### src/rtl/seq_pkg.sv
// Shared definitions for the sequence tracker: the producer's 16-entry code
// sequence, code-to-position match helper and mask rotation helpers.
package seq_pkg;

  localparam int unsigned SEQ_LEN = 16;
  localparam int unsigned CODE_W  = 4;
  localparam int unsigned IDX_W   = 4;

  localparam logic [SEQ_LEN-1:0] CAND_ALL = 16'hFFFF;

  localparam logic [CODE_W-1:0] SEQ [SEQ_LEN] = '{
    4'h5, 4'hC, 4'h0, 4'h8, 4'h6, 4'h8, 4'h5, 4'hF,
    4'h9, 4'hD, 4'h9, 4'hE, 4'hC, 4'h7, 4'hF, 4'hC
  };

  // Bit p set when the producer at position p would emit this code.
  function automatic logic [SEQ_LEN-1:0] code_match(input logic [CODE_W-1:0] code);
    logic [SEQ_LEN-1:0] m;
    m = '0;
    for (int unsigned p = 0; p < SEQ_LEN; p++) begin
      m[p] = (SEQ[p] == code);
    end
    return m;
  endfunction

  // Bit p of the result takes bit p-1 of the input (wrapping).
  function automatic logic [SEQ_LEN-1:0] rot_from_below(input logic [SEQ_LEN-1:0] m);
    return {m[SEQ_LEN-2:0], m[SEQ_LEN-1]};
  endfunction

  // Bit p of the result takes bit p+1 of the input (wrapping).
  function automatic logic [SEQ_LEN-1:0] rot_from_above(input logic [SEQ_LEN-1:0] m);
    return {m[0], m[SEQ_LEN-1:1]};
  endfunction

endpackage

### src/rtl/seq_onehot_enc.sv
// Combinational 16-bit mask encoder: index of the set bit plus a one-hot flag.
module seq_onehot_enc
  import seq_pkg::*;
(
  input  logic [SEQ_LEN-1:0] mask,
  output logic [IDX_W-1:0]   idx_c,
  output logic               onehot_c
);

  // OR of set-bit positions; only meaningful when exactly one bit is set.
  always_comb begin
    idx_c = '0;
    for (int unsigned p = 0; p < SEQ_LEN; p++) begin
      if (mask[p]) idx_c = idx_c | IDX_W'(p);
    end
    onehot_c = ($countones(mask) == 1);
  end

endmodule

### src/rtl/seq_tracker.sv
// Observer-side tracker: follows the producer's position in the 16-entry
// code sequence, reports lock, step direction and inconsistent samples.
module seq_tracker
  import seq_pkg::*;
(
  input  logic               CLK,
  input  logic               RST,
  input  logic               VALID,
  input  logic [CODE_W-1:0]  CODE_I,
  input  logic               SYNC,
  output logic [IDX_W-1:0]   INDEX,
  output logic               LOCK,
  output logic               DIR,
  output logic               ERR,
  output logic [SEQ_LEN-1:0] CAND
);

  logic [SEQ_LEN-1:0] match_c;
  logic [SEQ_LEN-1:0] base_c;
  logic [SEQ_LEN-1:0] nxt_c;
  logic [SEQ_LEN-1:0] cand_d;
  logic               err_d;
  logic               dir_d;
  logic [IDX_W-1:0]   q_c;
  logic               onehot_c;

  // Candidate update; an empty mask behaves like a fresh start.
  always_comb begin
    match_c = code_match(CODE_I);
    base_c  = (CAND == '0) ? CAND_ALL : CAND;
    nxt_c   = match_c & (base_c | rot_from_below(base_c) | rot_from_above(base_c));
    cand_d  = CAND;
    err_d   = 1'b0;
    if (SYNC) begin
      cand_d = VALID ? match_c : CAND_ALL;
    end else if (VALID) begin
      if (nxt_c != '0) begin
        cand_d = nxt_c;
      end else begin
        cand_d = match_c;
        err_d  = 1'b1;
      end
    end
  end

  seq_onehot_enc u_enc (
    .mask     (cand_d),
    .idx_c    (q_c),
    .onehot_c (onehot_c)
  );

  // Direction from where the new single position sat in the old mask.
  always_comb begin
    dir_d = DIR;
    if (onehot_c && !CAND[q_c]) begin
      if (CAND[IDX_W'(q_c - IDX_W'(1))])      dir_d = 1'b1;
      else if (CAND[IDX_W'(q_c + IDX_W'(1))]) dir_d = 1'b0;
    end
  end

  always_ff @(posedge CLK or negedge RST) begin
    if (!RST) begin
      CAND  <= CAND_ALL;
      LOCK  <= 1'b0;
      INDEX <= '0;
      DIR   <= 1'b1;
      ERR   <= 1'b0;
    end else begin
      CAND <= cand_d;
      ERR  <= err_d;
      LOCK <= onehot_c;
      DIR  <= dir_d;
      if (onehot_c) INDEX <= q_c;
    end
  end

endmodule

### config.mk
export PLATFORM = ihp-sg13g2
export DESIGN_NAME = seq_tracker
export DESIGN_NICKNAME = d
export VERILOG_FILES = /design/src/rtl/seq_pkg.sv /design/src/rtl/seq_onehot_enc.sv /design/src/rtl/seq_tracker.sv
export SDC_FILE = /design/constraint.sdc
export NUM_CORES = 1
export LEC_CHECK = 0
export BUFFER_PORTS_ARGS = -buffer_cell sg13g2_buf_2
export CAP_MARGIN = 20
export CORE_ASPECT_RATIO = 1.2
export CORE_UTILIZATION = 25
export DETAILED_ROUTE_END_ITERATION = 10
export MAX_ROUTING_LAYER = Metal4
export PLACE_DENSITY_LB_ADDON = 0.25
export SYNTH_ARGS = -nofsm -noshare
export SYNTH_HDL_FRONTEND = slang
export SYNTH_SLANG_ARGS = --single-unit
export TNS_END_PERCENT = 50
### constraint.sdc
create_clock -name CLK -period 2.4 [get_ports CLK]
set_input_delay 0.24 -clock CLK [delete_from_list [all_inputs] [get_ports CLK]]
set_output_delay 0.24 -clock CLK [all_outputs]
set_load 0.05 [all_outputs]
==> results of run 1 <==
## power by group
group / total [W] / internal, W / switching [W]
Combinational: 0.000785 / 0.000332 / 0.000453
Clock: 0.000251 / 0.000155 / 0.0000954
Sequential: 0.000637 / 0.000606 / 0.0000311
## registers in the layout, summed over array words and instances (netlist names)
name / cells
CAND: 16
DIR: 1
ERR: 1
INDEX: 4
LOCK: 1
## cells in the mapped netlist (7+ instances only)
| cell | n |
|---|---|
| nand4_1 | 12 |
| buf_8 | 11 |
| nor2b_1 | 9 |
| xnor2_1 | 13 |
| or2_1 | 8 |
| buf_1 | 22 |
| a21o_1 | 12 |
| inv_1 | 30 |
| dfrbpq_1 | 23 |
| a22oi_1 | 7 |
| nor3_1 | 20 |
| a21oi_1 | 33 |
| o21ai_1 | 24 |
| a221oi_1 | 7 |
| mux2_1 | 21 |
| nand3_1 | 22 |
| nand2_1 | 29 |
| and2_1 | 14 |
| nor4_1 | 8 |
| nor2_1 | 21 |
## kinds of logic (layout without fill, tap and decap cells)
| logic type | after synthesis | count (layout) | share of synthesized area, % |
|---|---|---|---|
| buffers and inverters | 74 | 296 | 13.7 |
| muxes | 26 | 26 | 11.0 |
| DFF | 23 | 23 | 21.6 |
| and+or+nand+nor | 174 | 174 | 31.6 |
| AOI/OAI and AO/OA | 87 | 87 | 17.4 |
| xor gates and xnor gates | 17 | 17 | 4.74 |
## worst max-delay path, stage by stage, from the launching register on
cell      delay [ns]
dfrbpq_2        0.20
nand4_1         0.19
buf_8           0.14
buf_8           0.07
nor4_2          0.13
o21ai_1         0.11
and4_1          0.13
and4_2          0.13
buf_1           0.08
buf_1           0.08
a21oi_2         0.11
and2_1          0.12
and4_1          0.19
buf_2           0.15
mux4_1          0.25
mux2_1          0.14
nand2_1         0.05
o21ai_1         0.06
or4_1           0.19
a22oi_1         0.07
## what timing repair did
item | CTS | global route
endpoints found under the setup margin | 6 | 6
gates cloned | 0 | 0
hold buffers | 0 | 0
pin swaps | 29 | 11
gates resized for setup | 28 | 6
setup buffers | 17 | 12
## area by class of cell
cell class                 count  area [µm²]  area share (%)
multi-input combinational    304        3450            48.8
timing repair buffer         259        2170            30.7
clock buffer                   5         118            1.67
clock inverter                 1        5.44          0.0770
sequential                    23        1140            16.2
inverter                      31         183            2.59
## worst paths after layout
path	start	endpoint	slack, ns	cells after the start
setup / recovery	CAND[6]	DIR	-0.35	19
hold / removal	RST	CAND[0]	0.30	1
setup reg to reg	CAND[6]	DIR	-0.35	19
hold reg to reg	DIR	DIR	0.30	2
max in group asynchronous	RST	LOCK	1.62	3
min in group CLK	DIR	DIR	0.30	2
## stage by stage
step           instances  area [µm²]  worst slack (ns)  hold WS, ns  total power [W]
5_1_grt              623        7070            -0.539        0.303          0.00177
2_1_floorplan        401        5250            -0.151        0.337          0.00114
6_report             623        7070            -0.347        0.299          0.00167
4_1_cts              611        6940            -0.320        0.298          0.00166
3_3_place_gp         588        6570            -0.553        0.296          0.00137
3_5_place_dp         588        6570            -0.530        0.297          0.00138
## routing by layer
layer	up-vias	part of all wire (%)	global-route usage, %
Metal1	1874	-	-
Metal2	1680	53	19.6
Metal3	159	38	8.84
Metal4	0	8.2	0.320
Metal5	-	0	-
==> results.sh, run 1 <==
export IMPL_tns_ns=-2.02
export IMPL_start_util_pct=25.6
export IMPL_worstPathArrival_ns=2.76
export IMPL_synth_flop_cell="dfrbpq_1"
export IMPL_grt_max_degree=9
export IMPL_ys_ff_latch=23
export IMPL_fmax_mhz=364
export IMPL_vias_per_cell=5.96
export IMPL_final_cell_mix="buf_1, buf_2, inv_1"
export IMPL_ir_drop_mv=6.29
export IMPL_vias=3713
export IMPL_yosysSeqAreaShare_pct=21.6
export IMPL_root_buffer="buf_8"
export IMPL_design_die_area_um2=32200
export IMPL_clk_pin_slew_ns=0.03
export IMPL_grtUsageTotal_pct=9.51
export IMPL_syn2layout_area_growth_pct=35.6
export IMPL_fp_row_count=41
export IMPL_drv_slew=0
export IMPL_antenna_cells=0
export IMPL_fanout_violations=0
export IMPL_final_common_cell="buf_1"
export IMPL_period_share_pct=114
export IMPL_finClkSkew_ns=0.00162
export IMPL_synth_fp_nets=409
export IMPL_synthCells=401
export IMPL_maxCapViolCount=0
export IMPL_endpoint_kind="flip-flop"
export IMPL_cts_buffers=5
export IMPL_cts_max_level=2
export IMPL_grt_ovfl_total=0
export IMPL_grt_pass1_vias=3672
export IMPL_synth_area_leader_cell="dfrbpq_1"
export IMPL_hold_path_class="in -> async"
export IMPL_relSlewSlack_pct=88.7
export IMPL_hpwlAfterDp_mm=14.0
export IMPL_grt_pass1_wl_mm=24.9
export IMPL_gp_congestion=0.592
export IMPL_die_w_um=167
export IMPL_power_density_nw_per_um2=237
export IMPL_syn_area_per_cell_um2=13.0
export IMPL_report_final_setup_viol=6
export IMPL_worst_pin_slew_ns=0.283
export IMPL_cp_data_required_time_ns=2.41
export IMPL_p_leak_nw=860
export IMPL_wl_mm=16.1
export IMPL_drive_above_1_share_pct=20.1
export IMPL_synth_top_area_share_pct=21.6
export IMPL_cp_start_kind="flip-flop"
export IMPL_cts_tree="built"
export IMPL_worstPathMaxFanout=6
export IMPL_synth_cell_types=35
export IMPL_crit_type="reg -> reg"
export IMPL_wl_per_cell_um=25.9
export IMPL_num_tap_cells=0
export IMPL_cts_buffer_depth=2
export IMPL_wl_metal4_mm=1.33
export IMPL_outcome="finished with violations"
export IMPL_setup_ws_ns=-0.347
export IMPL_antenna_found_initial=0
export IMPL_drc=0
export IMPL_core_area_um2=20400
export IMPL_timing_final_hold_violations=0
export IMPL_fin_util_pct=34.7
export IMPL_drt_initial_drc_count=248
export IMPL_route_metal3_wl_mm=6.18
export IMPL_synth_area_leaders="dfrbpq_1, mux2_1, a21oi_1"
export IMPL_rsz0062_at_grt="yes"
export IMPL_first_pass_iters=5
export IMPL_antenna_violating_nets_post_route=0
export IMPL_ios=31
export IMPL_io_buffers=30
export IMPL_fill_cells=1404
export IMPL_min_period_ns=2.75
export IMPL_metal2_length_mm=8.63
export IMPL_yosysWarnings=1
export IMPL_fin_nets=632
export IMPL_syn_area_um2=5210
export IMPL_insertion_delay_ns=0.14
export IMPL_die_height_um=193
export IMPL_clock_sinks=23
export IMPL_violations="setup timing"
Note: power is estimated with default switching activity, not from simulation.
==> run 2, diff against run 1 <==
MAX_ROUTING_LAYER = not set   (was Metal4)
clock period = 2.3 ns   (was 2.4 ns; I/O delays follow)
==> run 2 against run 1 <==
The flow still finishes with violations (setup timing). Clock power increased by 4%. First-iteration DRC count increased by 11%. Global-route usage decreased by 2.5 points. Sequential power increased by 4.4%. Critical path depth unchanged. Non-clock buffer count decreased by 10. Combinational power increased by 6.1%. Fmax increased by 1.3%. Core utilization decreased by 0.31 points. Critical path type unchanged. Critical endpoint unchanged. Largest cell class unchanged. Largest power group unchanged.
==> results.sh, run 2 (synthesis results as in run 1) <==
export IMPL_outcome="finished with violations"
export IMPL_violations="setup timing"
export IMPL_cpMostUsedCell="buf_2"
export IMPL_cp_data_required_time_ns=2.31
export IMPL_final_common_cell="buf_1"
export IMPL_setup_ws_ns=-0.411
export IMPL_antenna_violating_nets_post_route=0
export IMPL_drive_above_1_share_pct=20.2
export IMPL_design_die_area_um2=32200
export IMPL_endpoint_kind="flip-flop"
export IMPL_largest_reg_flops=16
export IMPL_first_pass_iters=5
export IMPL_fanout_violations=0
export IMPL_finalInstanceArea_um2=7000
export IMPL_grt_ovfl_total=0
export IMPL_ir_drop_mv=5.55
export IMPL_pre_cts_ws_ns=-0.486
export IMPL_cts_buffer_depth=2
export IMPL_placed_area_um2=6520
export IMPL_timing_final_hold_violations=0
export IMPL_gp_congestion=0.510
export IMPL_tns_ns=-2.18
export IMPL_antenna_cells=0
export IMPL_fp_row_count=41
export IMPL_insertion_delay_ns=0.14
export IMPL_fin_util_pct=34.4
export IMPL_final_cells=613
export IMPL_maxCapViolCount=0
export IMPL_syn2layout_area_growth_pct=34.4
export IMPL_grt_max_degree=9
export IMPL_rsz0062_at_grt="yes"
export IMPL_antenna_found_initial=0
export IMPL_fin_nets=622
export IMPL_regMostFlops="CAND"
export IMPL_die_height_um=193
export IMPL_vias_per_cell=6.09
export IMPL_vias=3734
export IMPL_drt_initial_drc_count=276
export IMPL_grt_pass1_wl_mm=25.1
export IMPL_worstPathMaxFanout=8
export IMPL_clk_pin_slew_ns=0.03
export IMPL_period_share_pct=118
export IMPL_clock_sinks=23
export IMPL_hpwlAfterDp_mm=13.8
export IMPL_cpLargestDelayFamily="simple AND/OR/NAND/NOR gates"
export IMPL_relSlewSlack_pct=89.0
export IMPL_wl_per_cell_um=26.6
export IMPL_finClkSkew_ns=0.00532
export IMPL_min_period_ns=2.71
export IMPL_critPathSlowestCell="mux4_1"
export IMPL_report_final_setup_viol=6
export IMPL_die_w_um=167
export IMPL_cp_start_kind="flip-flop"
export IMPL_largestRegisters="CAND: 16 flops, INDEX: 4 flops"
export IMPL_grt_pass1_vias=3677
export IMPL_grtUsageTotal_pct=6.99
export IMPL_crit_type="reg -> reg"
export IMPL_power_density_nw_per_um2=251
export IMPL_core_area_um2=20400
export IMPL_p_leak_nw=860
export IMPL_cts_max_level=2
export IMPL_ios=31
export IMPL_cp_buffers_inverters=6
export IMPL_wl_mm=16.3
export IMPL_worstPathCellList="nand4_1, buf_2, buf_2, nor2_2, and2_2, o21ai_1, and4_2, buf_8, a21oi_2, buf_2, nand4_1, buf_1, nor2_1, buf_8, mux2_1, mux4_1, mux2_1, and2_1, a22oi_1"
export IMPL_worstPathArrival_ns=2.72
export IMPL_cts_hold_buf=0
export IMPL_worst_pin_slew_ns=0.276
export IMPL_max_stage_delay_ns=0.22
export IMPL_root_buffer="buf_8"
export IMPL_start_util_pct=25.6
export IMPL_final_cell_mix="buf_1, buf_2, inv_1"
export IMPL_num_tap_cells=0
export IMPL_cts_buffers=5
export IMPL_dp_cells=581
export IMPL_io_buffers=30
export IMPL_drv_slew=0
export IMPL_fmax_mhz=369
export IMPL_hold_path_class="in -> async"
export IMPL_cts_tree="built"
export IMPL_r2r_setup_slack_ns=-0.41
export IMPL_drc=0
run 2: layout make-up:
cell class / count / area (µm²)
multi-input cells: 304 / 3480
fillers: 1426 / 13400
clock inverters: 1 / 5.44
flip-flops and latches: 23 / 1140
inverters: 31 / 183
clock buffers: 5 / 118
repair buffers: 249 / 2080
run 2: worst register-to-register path, delay by kind of cell, from the launching register on:
| family | cells | stage delay [ns] |
|---|---|---|
| AND/OR/NAND/NOR | 7 | 0.87 |
| buffers and inverters | 6 | 0.65 |
| multiplexers | 3 | 0.52 |
| AO/OA/AOI/OAI | 3 | 0.33 |
| flip-flops | 1 | 0.21 |
run 2: worst paths after layout:
path                       startpoint  cells after the start       end
max in group asynchronous         RST                      2  CAND[13]
hold / removal                    RST                      1   CAND[4]
setup reg to reg             CAND[14]                     19       DIR
min in group CLK                  DIR                      2       DIR
setup / recovery             CAND[14]                     19       DIR
hold reg to reg                   DIR                      2       DIR
run 2: stage by stage:
| stage | hold slack, ns | power [W] |
|---|---|---|
| floorplan | 0.327 | 0.00119 |
| detailed placement | 0.312 | 0.00145 |
| global route | 0.310 | 0.00186 |
| CTS | 0.308 | 0.00175 |
| finish | 0.304 | 0.00176 |
| global placement | 0.298 | 0.00145 |
run 2: power by group:
group          switching, W  internal [W]
registers         0.0000325      0.000632
clock network     0.0000996      0.000162
logic              0.000483      0.000351
run 2: layer usage:
layer | GRT usage, % | routed length [µm] | up-vias
Metal3 | 8.80 | 6190 | 185
Metal1 | - | - | 1857
Metal4 | 0.901 | 1350 | 2
Metal5 | 0 | 3 | -
Metal2 | 20.0 | 8770 | 1690
run 2: repair_timing:
item,4_1_cts,5_1_grt
cloned,0,0
endpoints found under the setup margin,6,6
setup buffers,18,8
pin swaps,25,15
resized for setup,29,11
endpoints found under the hold margin,0,0
